### config.mk
export PLATFORM = ihp-sg13g2
export DESIGN_NAME = puf_sequencer
export DESIGN_NICKNAME = d
export VERILOG_FILES = /design/src/rtl/puf_pkg.sv /design/src/rtl/puf_lfsr8.sv /design/src/rtl/puf_sequencer.sv
export SDC_FILE = /design/constraint.sdc
export NUM_CORES = 1
export LEC_CHECK = 0
export BUFFER_PORTS_ARGS = -buffer_cell sg13g2_buf_2
export CAP_MARGIN = 15
export CORE_ASPECT_RATIO = 0.8
export CORE_UTILIZATION = 46
export CTS_CLUSTER_DIAMETER = 80
export CTS_CLUSTER_SIZE = 7
export DETAILED_ROUTE_END_ITERATION = 8
export GPL_ROUTABILITY_DRIVEN = 0
export GPL_TIMING_DRIVEN = 0
export MAX_ROUTING_LAYER = Metal4
export PLACE_DENSITY = 0.7
export SYNTH_ARGS = -nofsm -noshare
export SYNTH_HDL_FRONTEND = slang
export SYNTH_SLANG_ARGS = --single-unit
### constraint.sdc
create_clock -name clk -period 1.6 [get_ports clk]
set_input_delay 0.24 -clock clk [delete_from_list [all_inputs] [get_ports clk]]
set_output_delay 0.24 -clock clk [all_outputs]
set_load 0.02 [all_outputs]
### src/rtl/puf_pkg.sv
// Shared types, constants and helpers for the ring-oscillator PUF sequencer.
// The LFSR step and select derivation live here so the sequencer and its LFSR agree.
package puf_pkg;

    localparam int CNT_W_DEF = 16;
    localparam int WIN_W_DEF = 12;

    // Feedback taps at bits 7, 5, 4 and 3
    localparam logic [7:0] LFSR_TAPS = 8'hB8;
    localparam logic [3:0] LAST_ROUND = 4'd7;

    typedef enum logic [2:0] {
        S_IDLE,
        S_CLEAR,
        S_RUN,
        S_SAMPLE,
        S_DONE
    } state_t;

    function automatic logic [7:0] lfsr_next(input logic [7:0] v);
        return {v[6:0], ^(v & LFSR_TAPS)};
    endfunction

    // Oscillator B must never be the same ring as oscillator A
    function automatic logic [2:0] pick_b(input logic [7:0] v);
        return (v[5:3] == v[2:0]) ? (v[2:0] ^ 3'b001) : v[5:3];
    endfunction

endpackage

### src/rtl/puf_lfsr8.sv
// 8-bit Fibonacci LFSR holding the challenge; a load seeds and steps in one edge.
// stepped shows the value the register takes on the next load/step edge.
module puf_lfsr8
    import puf_pkg::*;
(
    input  logic       clk,
    input  logic       rst,
    input  logic       load,
    input  logic       step,
    input  logic [7:0] seed,
    output logic [7:0] stepped
);

    logic [7:0] value;
    logic [7:0] base;

    // An all-zero seed would lock the LFSR, so substitute 8'h01
    always_comb begin
        base = value;
        if (load) begin
            base = (seed == 8'h00) ? 8'h01 : seed;
        end
        stepped = lfsr_next(base);
    end

    always_ff @(posedge clk) begin
        if (rst) begin
            value <= 8'h01;
        end else if (load || step) begin
            value <= stepped;
        end
    end

endmodule

### src/rtl/puf_sequencer.sv
// Eight-round ring-oscillator PUF sequencer: clear, run a window, compare counts,
// shift one response bit per round; the challenge LFSR picks the oscillator pair.
module puf_sequencer
    import puf_pkg::*;
#(
    parameter int CNT_W = CNT_W_DEF,
    parameter int WIN_W = WIN_W_DEF
) (
    input  logic             clk,
    input  logic             rst,
    input  logic             en,
    input  logic [7:0]       chall_in,
    input  logic [WIN_W-1:0] window,
    input  logic [CNT_W-1:0] cnt_a,
    input  logic [CNT_W-1:0] cnt_b,
    output logic             osc_en,
    output logic             cnt_clr,
    output logic [2:0]       sel_a,
    output logic [2:0]       sel_b,
    output logic [7:0]       response,
    output logic             ready,
    output logic             busy
);

    state_t           state;
    logic [WIN_W-1:0] win_len;
    logic [WIN_W-1:0] win_cnt;
    logic [3:0]       round;
    logic             start;
    logic             lfsr_step;
    logic [7:0]       stepped;

    assign start = en && ((state == S_IDLE) || (state == S_DONE));
    assign lfsr_step = (state == S_SAMPLE) && (round != LAST_ROUND);

    puf_lfsr8 u_lfsr (
        .clk     (clk),
        .rst     (rst),
        .load    (start),
        .step    (lfsr_step),
        .seed    (chall_in),
        .stepped (stepped)
    );

    always_ff @(posedge clk) begin
        if (rst) begin
            state    <= S_IDLE;
            osc_en   <= 1'b0;
            cnt_clr  <= 1'b0;
            sel_a    <= 3'd0;
            sel_b    <= 3'd0;
            response <= 8'h00;
            ready    <= 1'b0;
            busy     <= 1'b0;
            round    <= 4'd0;
            win_len  <= '0;
            win_cnt  <= '0;
        end else begin
            unique case (state)
                S_IDLE, S_DONE: begin
                    if (en) begin
                        state    <= S_CLEAR;
                        cnt_clr  <= 1'b1;
                        osc_en   <= 1'b0;
                        busy     <= 1'b1;
                        ready    <= 1'b0;
                        response <= 8'h00;
                        round    <= 4'd0;
                        win_len  <= (window == '0) ? WIN_W'(1) : window;
                        sel_a    <= stepped[2:0];
                        sel_b    <= pick_b(stepped);
                    end
                end
                S_CLEAR: begin
                    state   <= S_RUN;
                    cnt_clr <= 1'b0;
                    osc_en  <= 1'b1;
                    win_cnt <= win_len;
                end
                S_RUN: begin
                    win_cnt <= win_cnt - 1'b1;
                    if (win_cnt == WIN_W'(1)) begin
                        state  <= S_SAMPLE;
                        osc_en <= 1'b0;
                    end
                end
                S_SAMPLE: begin
                    response <= {response[6:0], (cnt_a > cnt_b)};
                    round    <= round + 4'd1;
                    if (round == LAST_ROUND) begin
                        state <= S_DONE;
                        ready <= 1'b1;
                        busy  <= 1'b0;
                    end else begin
                        state   <= S_CLEAR;
                        cnt_clr <= 1'b1;
                        sel_a   <= stepped[2:0];
                        sel_b   <= pick_b(stepped);
                    end
                end
                default: begin
                    state <= S_IDLE;
                end
            endcase
        end
    end

endmodule

* Yosys cells after proc, flatten, opt, wreduce, memory -nomap -nowiden
Index checks and enable logic that the tools add are counted.
** Storage, ports and cells
- Logic and storage cells :: 77
- RAM bits :: 0
- Bits in latches :: 0
- Bits in registers :: 57
- Memories :: 0
- Output and inout port bits :: 18
- Input port bits :: 55
- ROM bits :: 0
** Cells by class
- Bitwise gates (word level) :: 1
- Add/subtract/negate cells :: 2
- Shifts and indexed selects :: 0
- Reduce and logical (&&, ||, !) cells :: 20
- Eq/ne operators :: 12
- $mul :: 0
- Div/mod/pow operators :: 0
- Magnitude comparators :: 1
- Mux-type cells :: 29
** Operator list (number)
- two-way mux 3 bit :: 8
- two-way mux 8 bit :: 3
- case mux 12 bit (2 select lines) :: 1
- > comparator 16 bit :: 1
- case mux 8 bit (2 select lines) :: 1
- == test 12 x 1 -> 1 bit, second input constant :: 1
- logical NOT 12 bit :: 1
- two-way mux 12 bit :: 1
- case mux 3 bit (2 select lines) :: 2
- case mux 3 bit (4 select lines) :: 1
- AND reduction 3 bit :: 4
- subtractor 12 x 1 -> 12 bit, second input constant :: 1
- logical NOT 8 bit :: 1
- case mux 4 bit (2 select lines) :: 1
- XOR reduction 8 bit :: 1
- == test 3 x 2 -> 1 bit, second input constant :: 2
- two-way mux 1 bit :: 6
- != test 2 bit, second input constant :: 3
- case mux 1 bit (3 select lines) :: 2
- AND reduction 2 bit :: 3
- nonzero test 3 bit :: 2
- adder 4 x 1 -> 4 bit, second input constant :: 1
- == test 4 x 3 -> 1 bit, second input constant :: 1
- two-way mux 4 bit :: 1
- 12 further kinds :: 16

* Depth between registers and ports, before layout
Gate-level depths: netlist (run 1).
- Depth in word-level cells :: 9
- Depth in mapped cells :: 9
- Mapped depth without buffers :: 6

* Hierarchy
Synthesis (run 1) repeated with hierarchy kept, for this count alone.
** Second synthesis, totals
- Cell total of the unflattened synthesis :: 393
- Area, all modules :: 5992.5 um2
** Modules (own cells, without submodules)
- puf_sequencer :: sequential area each 2400.5 um2, times used 1, cells an instance 333, area each 5034.6 um2
- puf_lfsr8 :: sequential area each 391.9 um2, times used 1, cells an instance 60, area each 958.0 um2

* Worst setup path after synthesis (run 1)
OpenSTA, ideal clock, no wires.
- Path kind :: register -> register
- Start :: register state[0]
- End :: register response[0]
- Period minus slack after synthesis :: 1105 ps
- Cell stages (with the launch flop) :: 8
- Data arrival time :: 979 ps
- Setup time :: 126 ps
- Setup slack :: 495 ps
- Required time :: 1474 ps
- Buffers on the path :: 1
- Cell sequence :: dfrbpq_1 nor2b_2 and2_1 buf_1 nor2_1 a221oi_1 and4_1 nor3_1
** On the way
- Cells in the longest elaborated chain, start to end :: 4
- Elaborated cells between the ends (all ways) :: 8
- Those cells by class :: eq/ne (3); mux (1); reduce/logical (4)
** RTL lines
- start: declaration :: RTL line puf_sequencer.sv:25 : state_t state;
- start signal: assignment :: RTL line puf_sequencer.sv:47 : state <= S_IDLE;
- start signal: assignment :: RTL line puf_sequencer.sv:62 : state <= S_CLEAR;
- start signal: assignment :: RTL line puf_sequencer.sv:75 : state <= S_RUN;
- == test 3 bit or logical NOT 3 bit (tied branches) :: RTL line puf_sequencer.sv:59 : unique case (state)
- OR reduction 2 bit :: RTL line puf_sequencer.sv:59
- != test 2 bit (no line) or nonzero test 2 bit (tied branches)
- AND reduction 2 bit (no line)
- end signal: assignment :: RTL line puf_sequencer.sv:88 : response <= {response[6:0], (cnt_a > cnt_b)};
- end: declaration :: RTL line puf_sequencer.sv:20 : output logic [7:0] response,
Several ways; a longest one is shown, not always the timed one.
A chain may end at the register's enable or synchronous reset.

* Worst setup path in the final report (run 1)
- Start :: register state[1]
- End :: register u_lfsr.value[1]
** On the way
- Cells in the longest elaborated chain, start to end :: 4
- Elaborated cells between the ends (all ways) :: 8
- Those cells by class :: eq/ne (2); mux (1); reduce/logical (5)
** RTL lines
- == test 3 bit or logical NOT 3 bit (tied branches) :: RTL line puf_sequencer.sv:33 : assign start = en && ((state == S_IDLE) || (state == S_DONE));
- logical OR 1 bit :: RTL line puf_sequencer.sv:33
- logical AND 1 bit :: RTL line puf_sequencer.sv:33
- two-way mux 8 bit or logical OR 1 bit (tied branches) :: RTL line puf_lfsr8.sv:20, puf_lfsr8.sv:29
- end signal: assignment :: RTL line puf_lfsr8.sv:30 : value <= stepped;
- end: declaration :: RTL line puf_lfsr8.sv:14 : logic [7:0] value;
Several ways; a longest one is shown, not always the timed one.

==> run_summary.xml, run 1 <==
<?xml version="1.0" encoding="UTF-8"?>
<metrics>
  <group name="placed_design">
    <metric name="hpwlAfterDp" unit="um">9689</metric>
    <metric name="post_dp_cell_area" unit="sq um">6824</metric>
    <metric name="io_buffer_count" unit="">72</metric>
    <metric name="place.detailed.instances" unit="">511</metric>
  </group>
  <group name="min_path">
    <metric name="hold_path_class" unit="">input port to flop</metric>
    <metric name="holdCritStartpoint" unit="">window[9]</metric>
    <metric name="endpoint_of_the_worst_hold_path" unit="">win_len[9]</metric>
    <metric name="hold-path-cell-count" unit="">3</metric>
  </group>
  <group name="critical_path">
    <metric name="endpoint_kind" unit="">flop</metric>
    <metric name="critPathMaxFanout" unit="">8</metric>
    <metric name="timing.critical_path.cells" unit="">buf_8 -&gt; buf_2 -&gt; nor2_2 -&gt; and2_1 -&gt; buf_8 -&gt; buf_8 -&gt; buf_2 -&gt; a21oi_2 -&gt; buf_2 -&gt; buf_4 -&gt; a21oi_1 -&gt; nor2_1</metric>
    <metric name="slowest_cp_cell" unit="">sg13g2_dfrbpq_1</metric>
    <metric name="critical-path-top-delay-family" unit="">buffers and inverters</metric>
    <metric name="worst_path_largest_cell_delay" unit="ns">0.20</metric>
    <metric name="worst_r2r_path_depth" unit="">12</metric>
    <metric name="endpoint_arrival_time_on_the_critical_path" unit="ns">1.58</metric>
    <metric name="critical_path.n_buffers_inverters" unit="">7</metric>
    <metric name="worst_ep_required_time" unit="ns">1.71</metric>
    <metric name="path_class" unit="">flop to flop</metric>
    <metric name="critical_path.reg2reg.startpoint" unit="">state[1]</metric>
    <metric name="critPathLaunchType" unit="">flop</metric>
    <metric name="rrSetupSlack" unit="ns">0.13</metric>
    <metric name="crit-reg2reg-capture" unit="">u_lfsr.value[1]</metric>
  </group>
  <group name="routing">
    <metric name="drtIter0Drc" unit="">115</metric>
    <metric name="wl_per_cell" unit="um">22.53</metric>
    <metric name="routed_via_density" unit="">5.587</metric>
    <metric name="detailroute.via_count" unit="">2922</metric>
    <metric name="post_route_drc_violation_count" unit="">0</metric>
    <metric name="wl" unit="um">11780</metric>
    <metric name="first_pass_iters" unit="">4</metric>
    <metric name="routed_antenna_nets" unit="">0</metric>
  </group>
  <group name="die">
    <metric name="die_w" unit="um">159.4</metric>
    <metric name="floorplan.initialDensity" unit="%">48.70</metric>
    <metric name="core" unit="sq um">11700</metric>
    <metric name="placementRows" unit="">25</metric>
    <metric name="die_h" unit="um">134.6</metric>
    <metric name="die_area" unit="sq um">21450</metric>
    <metric name="pin_count" unit="">73</metric>
    <metric name="tap-cell-count" unit="">0</metric>
  </group>
  <group name="synthesis">
    <metric name="yosysWarningCount" unit="">1</metric>
    <metric name="synth-simple-area-share" unit="%">25.89</metric>
    <metric name="avgSynthCellArea" unit="sq um">15.24</metric>
    <metric name="yosysUniqueCellTypes" unit="">32</metric>
    <metric name="synthesis.area" unit="sq um">5699</metric>
    <metric name="ys_seq_elements" unit="">53</metric>
    <metric name="synth_top_area_cell" unit="">sg13g2_dfrbpq_1</metric>
    <metric name="synth_area_leaders" unit="">sg13g2_dfrbpq_1 46%, sg13g2_a21oi_1 5.9%, sg13g2_nor2_1 5.6%, sg13g2_nand2_1 5.1%, sg13g2_xnor2_1 4.8%</metric>
    <metric name="largest_family_of_logic_cells_by_synthesized_area" unit="">simple AND/OR/NAND/NOR gates</metric>
    <metric name="synth_compound_area_share" unit="%">13.94</metric>
    <metric name="synth_top_area_share" unit="%">45.56</metric>
    <metric name="synthXorXnorAreaFrac" unit="%">6.877</metric>
    <metric name="synthMuxAreaShare" unit="%">2.579</metric>
    <metric name="cell_count_after_synthesis" unit="">374</metric>
    <metric name="fraction_of_the_yosys_area_taken_by_sequential_cells" unit="%">45.56</metric>
    <metric name="synth_ff_type" unit="">sg13g2_dfrbpq_1</metric>
  </group>
  <group name="grt">
    <metric name="grt_antenna_before_repair" unit="">0</metric>
    <metric name="groute.usage.overall" unit="%">10.35</metric>
    <metric name="wire_length_of_the_first_global_routing_pass" unit="um">18340</metric>
    <metric name="vias_in_the_first_global_route" unit="">3067</metric>
    <metric name="grt_start_max_net_pins" unit="">9</metric>
    <metric name="grt_overflow_total" unit="">0</metric>
  </group>
  <group name="power">
    <metric name="ir_worst_vdd" unit="uV">8686</metric>
    <metric name="p_leak" unit="nW">319.9</metric>
    <metric name="power.density" unit="nW/um^2">592.9</metric>
    <metric name="report.power.total" unit="mW">4.144</metric>
  </group>
  <group name="timing">
    <metric name="period_minus_slack" unit="ns">1.467</metric>
    <metric name="tcrit_tclk_final" unit="%">91.70</metric>
    <metric name="unrepaired_setup_endpoints_after_global_routing" unit="">false</metric>
    <metric name="final-max-slew-violation-count" unit="">0</metric>
    <metric name="clock-skew-final" unit="ns">0.005126</metric>
    <metric name="slew_headroom" unit="%">84.11</metric>
    <metric name="max_fanout_violation_count" unit="">0</metric>
    <metric name="totalNegativeSetupSlack" unit="ns">0</metric>
    <metric name="fmaxAchievable" unit="GHz">0.6816</metric>
    <metric name="worst_pin_slew" unit="ns">0.3985</metric>
    <metric name="final_setup_violation_count" unit="">0</metric>
    <metric name="hold_viol_final" unit="">0</metric>
  </group>
  <group name="clock_network">
    <metric name="ctsHtreeMaxLevel" unit="">3</metric>
    <metric name="post_cts.repair.setup_buffers" unit="">0</metric>
    <metric name="ctsResizeCount" unit="">3</metric>
    <metric name="postCtsHoldBufs" unit="">0</metric>
    <metric name="cts-buffers-inserted" unit="">9</metric>
    <metric name="insertion_delay" unit="ns">0.23</metric>
    <metric name="clock_tree.root_cell" unit="">sg13g2_buf_4</metric>
    <metric name="cts_tree" unit="">built</metric>
    <metric name="clock_path_buffers" unit="">2</metric>
    <metric name="numClockSinks" unit="">53</metric>
    <metric name="clk_pin_slew" unit="ns">0.05</metric>
  </group>
  <group name="final_layout">
    <metric name="n_antenna_cell" unit="">0</metric>
    <metric name="fill_cells" unit="">664</metric>
    <metric name="final_cells" unit="">523</metric>
    <metric name="finished_cell_area" unit="sq um">6989</metric>
    <metric name="final-seq-area" unit="sq um">2596</metric>
    <metric name="layout-drive-gt1-share" unit="%">18.74</metric>
    <metric name="multi_input_comb_area" unit="sq um">2814</metric>
    <metric name="design.final.nets" unit="">577</metric>
    <metric name="p_r_area_growth_vs_syn" unit="%">22.64</metric>
  </group>
  <group name="status">
    <metric name="status" unit="">finished clean</metric>
  </group>
  <group name="run">
    <metric name="maxCapViolCount" unit="">0</metric>
  </group>
</metrics>
-- final cells by class --
class	count	area share, %
tie cells	53	5.504
multi-input cells	285	40.26
clock inverters	3	0.2336
repair buffers	85	10.88
inverters	13	1.012
flip-flops and latches	53	37.15
plain buffers	22	3.089
clock buffers	9	1.869
-- through the flow --
step	utilization (%)	hold slack, ns	setup WS [ns]
global route	59.72	0.1707	0.008189
global placement	57.50	0.2881	0.3491
detailed placement	58.31	0.2935	-0.1434
floorplan	-	0.2763	0.4952
finish	59.72	0.1816	0.1329
CTS	59.64	0.1742	0.02650
-- power by group --
group	internal, mW	switching, mW
combinational	0.596	0.723
sequential	2.18	0.149
clock	0.213	0.286
total	2.99	1.16
-- cells in the final DEF, fill, tap and decap left out, types with 7 or more instances in the layout --
master / synthesis / final
sg13g2_nor2_1: 44 / 44
sg13g2_nand3_1: 14 / 14
sg13g2_buf_2: 4 / 79
sg13g2_nand2b_1: 18 / 18
sg13g2_nor3_1: 21 / 21
sg13g2_inv_1: 13 / 16
sg13g2_a221oi_1: 9 / 9
sg13g2_a22oi_1: 12 / 12
sg13g2_nand2_1: 40 / 40
sg13g2_o21ai_1: 19 / 19
sg13g2_buf_4: 0 / 10
sg13g2_dfrbpq_1: 53 / 53
sg13g2_tiehi: 1 / 53
sg13g2_mux2_1: 7 / 7
sg13g2_a21oi_1: 37 / 36
sg13g2_xnor2_1: 19 / 19
sg13g2_buf_1: 15 / 24
sg13g2_xor2_1: 8 / 8
-- cell usage after synthesis (4+ instances only) --
cell type,number
sg13g2_nand2b_1,18
sg13g2_o21ai_1,19
sg13g2_nand2_1,40
sg13g2_nor4_1,6
sg13g2_a21oi_1,37
sg13g2_mux2_1,7
sg13g2_a22oi_1,12
sg13g2_dfrbpq_1,53
sg13g2_nor3_1,21
sg13g2_buf_2,4
sg13g2_a221oi_1,9
sg13g2_nor2_1,44
sg13g2_inv_1,13
sg13g2_buf_1,15
sg13g2_xnor2_1,19
sg13g2_nand3b_1,4
sg13g2_xor2_1,8
sg13g2_nand3_1,14
-- cells by family after synthesis --
| family | Yosys count |
|---|---|
| AOI/OAI and AO/OA | 79 |
| xor gates and xnor gates | 27 |
| buffers and inverters | 35 |
| DFF | 53 |
| muxes | 8 |
| other | 1 |
| and+or+nand+nor | 171 |
-- state kept, by name, indices dropped and copies added (netlist names), 2 cells and up --
name,count
state,3
win_len,12
round,4
win_cnt,12
response,8
sel_b,2
u_lfsr.value,7
-- layer usage --
metal	routed length [um]	GRT usage, %
Metal4	176	0
Metal2	6139	17.54
Metal5	0	-
Metal3	5465	12.67
-- worst register-to-register path, stage by stage (launching register included) --
cell	delay [ns]
sg13g2_dfrbpq_1	0.20
sg13g2_buf_8	0.08
sg13g2_buf_2	0.11
sg13g2_nor2_2	0.08
sg13g2_and2_1	0.11
sg13g2_buf_8	0.09
sg13g2_buf_8	0.08
sg13g2_buf_2	0.13
sg13g2_a21oi_2	0.10
sg13g2_buf_2	0.11
sg13g2_buf_4	0.11
sg13g2_a21oi_1	0.08
sg13g2_nor2_1	0.07
-- worst max-delay path by stage --
stage | from | endpoint | slack [ns] | cells past startpoint
3_3_place_gp | state[0] | response[0] | 0.35 | 7
5_1_grt | state[1] | u_lfsr.value[5] | 0.008 | 12
3_5_place_dp | state[1] | u_lfsr.value[5] | -0.14 | 12
6_report | state[1] | u_lfsr.value[1] | 0.13 | 12
4_1_cts | state[1] | u_lfsr.value[5] | 0.03 | 12
2_1_floorplan | state[0] | response[0] | 0.50 | 7
Note: power is estimated with default switching activity, not from simulation.
==> run 2, diff against run 1 <==
--- a/config.mk
+++ b/config.mk
@@ -14,7 +14,6 @@
 export DETAILED_ROUTE_END_ITERATION = 8
 export GPL_ROUTABILITY_DRIVEN = 0
 export GPL_TIMING_DRIVEN = 0
-export MAX_ROUTING_LAYER = Metal4
 export PLACE_DENSITY = 0.7
 export SYNTH_ARGS = -nofsm -noshare
 export SYNTH_HDL_FRONTEND = slang
==> run 2 against run 1 <==
- first-iteration DRC count down 6.1%
- die area unchanged
- sequential power barely moved
- combinational power barely moved
- largest cell class unchanged
==> run_summary.xml, run 2 (synthesized netlist as in run 1, its figures left out) <==
<?xml version="1.0" encoding="UTF-8"?>
<metrics>
  <group name="status">
    <metric name="status" unit="">finished clean</metric>
  </group>
  <group name="clock_network">
    <metric name="insertion_delay" unit="ns">0.23</metric>
    <metric name="cts_tree" unit="">built</metric>
    <metric name="cts-buffers-inserted" unit="">9</metric>
    <metric name="clock_path_buffers" unit="">2</metric>
    <metric name="postCtsHoldBufs" unit="">0</metric>
    <metric name="clock_tree.root_cell" unit="">sg13g2_buf_4</metric>
    <metric name="post_cts.repair.setup_buffers" unit="">0</metric>
    <metric name="clk_pin_slew" unit="ns">0.05</metric>
    <metric name="ctsHtreeMaxLevel" unit="">3</metric>
    <metric name="numClockSinks" unit="">53</metric>
  </group>
  <group name="die">
    <metric name="tap-cell-count" unit="">0</metric>
    <metric name="floorplan.initialDensity" unit="%">48.70</metric>
    <metric name="die_h" unit="um">134.6</metric>
    <metric name="placementRows" unit="">25</metric>
    <metric name="die_w" unit="um">159.4</metric>
    <metric name="die_area" unit="sq um">21450</metric>
    <metric name="core" unit="sq um">11700</metric>
    <metric name="pin_count" unit="">73</metric>
  </group>
  <group name="routing">
    <metric name="first_pass_iters" unit="">4</metric>
    <metric name="detailroute.via_count" unit="">2903</metric>
    <metric name="wl" unit="um">11730</metric>
    <metric name="dr_wl_metal3" unit="um">5458</metric>
    <metric name="metal4_wirelength" unit="um">144</metric>
    <metric name="wl_metal2" unit="um">6127</metric>
    <metric name="post_route_drc_violation_count" unit="">0</metric>
    <metric name="routed_via_density" unit="">5.551</metric>
    <metric name="wl_per_cell" unit="um">22.43</metric>
    <metric name="routed_antenna_nets" unit="">0</metric>
    <metric name="drtIter0Drc" unit="">108</metric>
  </group>
  <group name="timing">
    <metric name="period_minus_slack" unit="ns">1.464</metric>
    <metric name="totalNegativeSetupSlack" unit="ns">0</metric>
    <metric name="finalWorstSetupSlack" unit="ns">0.1364</metric>
    <metric name="slew_headroom" unit="%">84.09</metric>
    <metric name="worst_pin_slew" unit="ns">0.3991</metric>
    <metric name="final_setup_violation_count" unit="">0</metric>
    <metric name="clock-skew-final" unit="ns">0.004912</metric>
    <metric name="unrepaired_setup_endpoints_after_global_routing" unit="">false</metric>
    <metric name="tcrit_tclk_final" unit="%">91.47</metric>
    <metric name="fmaxAchievable" unit="GHz">0.6833</metric>
    <metric name="hold_viol_final" unit="">0</metric>
    <metric name="max_fanout_violation_count" unit="">0</metric>
    <metric name="final-max-slew-violation-count" unit="">0</metric>
  </group>
  <group name="final_layout">
    <metric name="finish.utilization" unit="%">59.72</metric>
    <metric name="n_antenna_cell" unit="">0</metric>
    <metric name="finished_cell_area" unit="sq um">6989</metric>
    <metric name="p_r_area_growth_vs_syn" unit="%">22.64</metric>
    <metric name="final_common_cell" unit="">sg13g2_buf_2</metric>
    <metric name="reg_top3" unit="">win_cnt (12), win_len (12), response (8)</metric>
    <metric name="most-common-layout-cells" unit="">79 x sg13g2_buf_2, 53 x sg13g2_dfrbpq_1, 53 x sg13g2_tiehi, 44 x sg13g2_nor2_1, 40 x sg13g2_nand2_1</metric>
    <metric name="layout-drive-gt1-share" unit="%">18.74</metric>
    <metric name="design.final.nets" unit="">577</metric>
    <metric name="fill_cells" unit="">664</metric>
  </group>
  <group name="critical_path">
    <metric name="cp-startpoint" unit="">state[1]</metric>
    <metric name="critical-path-top-delay-family" unit="">buffers and inverters</metric>
    <metric name="worst_path_largest_cell_delay" unit="ns">0.20</metric>
    <metric name="critPathLaunchType" unit="">flop</metric>
    <metric name="slowest_cp_cell" unit="">sg13g2_dfrbpq_1</metric>
    <metric name="endpoint_kind" unit="">flop</metric>
    <metric name="critPathMaxFanout" unit="">8</metric>
    <metric name="critical_path.reg2reg.startpoint" unit="">state[1]</metric>
    <metric name="critical_path.n_buffers_inverters" unit="">7</metric>
    <metric name="worst_ep_required_time" unit="ns">1.70</metric>
    <metric name="timing.critical_path.cells" unit="">buf_8 -&gt; buf_2 -&gt; nor2_2 -&gt; and2_1 -&gt; buf_8 -&gt; buf_8 -&gt; buf_2 -&gt; a21oi_2 -&gt; buf_2 -&gt; buf_4 -&gt; nor2_1 -&gt; nor3_1</metric>
    <metric name="endpoint_arrival_time_on_the_critical_path" unit="ns">1.56</metric>
    <metric name="path_class" unit="">flop to flop</metric>
  </group>
  <group name="placed_design">
    <metric name="preCtsSetupSlack" unit="ns">-0.1434</metric>
    <metric name="post_dp_cell_area" unit="sq um">6824</metric>
    <metric name="hpwlAfterDp" unit="um">9689</metric>
    <metric name="io_buffer_count" unit="">72</metric>
  </group>
  <group name="power">
    <metric name="report.power.total" unit="mW">4.141</metric>
    <metric name="ir_worst_vdd" unit="uV">8709</metric>
    <metric name="power.density" unit="nW/um^2">592.5</metric>
    <metric name="p_leak" unit="nW">319.9</metric>
  </group>
  <group name="grt">
    <metric name="grt_start_max_net_pins" unit="">9</metric>
    <metric name="grt_overflow_total" unit="">0</metric>
    <metric name="groute.usage.overall" unit="%">7.408</metric>
    <metric name="wire_length_of_the_first_global_routing_pass" unit="um">18300</metric>
    <metric name="grt_antenna_before_repair" unit="">0</metric>
    <metric name="vias_in_the_first_global_route" unit="">3050</metric>
  </group>
  <group name="min_path">
    <metric name="holdCritStartpoint" unit="">window[7]</metric>
    <metric name="hold_path_class" unit="">input port to flop</metric>
  </group>
  <group name="run">
    <metric name="maxCapViolCount" unit="">0</metric>
  </group>
</metrics>
run 2: cell type report:
class,instances,area (sq um),area share (%)
multi-input cells,285,2814,40.26
repair buffers,85,760.2,10.88
clock buffers,9,130.6,1.869
inverters,13,70.76,1.012
tie cells,53,384.7,5.504
clock inverters,3,16.33,0.2336
flip-flops and latches,53,2596,37.15
plain buffers,22,215.9,3.089
run 2: final timing paths:
kind	endpoint	slack, ns	depth (start not counted)
worst max-delay path	u_lfsr.value[5]	0.14	12
worst min register to register	win_len[1]	0.31	2
worst min-delay path	win_len[7]	0.18	3
worst max register to register	u_lfsr.value[5]	0.14	12
run 2: timing repair:
item | 4_1_cts | 5_1_grt
resized for setup | 3 | 3
pin swaps | 0 | 0
endpoints found under the setup margin | 16 | 17
run 2: metal layers:
| layer | up-vias | global-route usage (%) | part of all wire, % |
|---|---|---|---|
| Metal1 | 1574 | - | - |
| Metal2 | 1289 | 17.57 | 52 |
| Metal3 | 40 | 12.70 | 47 |
| Metal4 | 0 | 0 | 1.2 |
| Metal5 | - | 0 | 0 |
run 2: tightest hold or removal path, stage by stage:
cell            delay [ns]
sg13g2_buf_2          0.06
sg13g2_nand2_1        0.03
sg13g2_a21oi_1        0.05
run 2: stage by stage:
step,hold slack [ns],cells
final,0.1824,523
after global routing,0.1662,523
after CTS,0.1742,523
after detailed placement,0.2935,511
after global placement,0.2881,498
after floorplan,0.2763,426
run 2: report_power, final:
part           internal [mW]  switching (mW)  total (mW)
Clock                  0.213           0.284       0.498
Sequential              2.18           0.148        2.33
Combinational          0.596           0.723        1.32
Total                   2.99            1.16        4.14
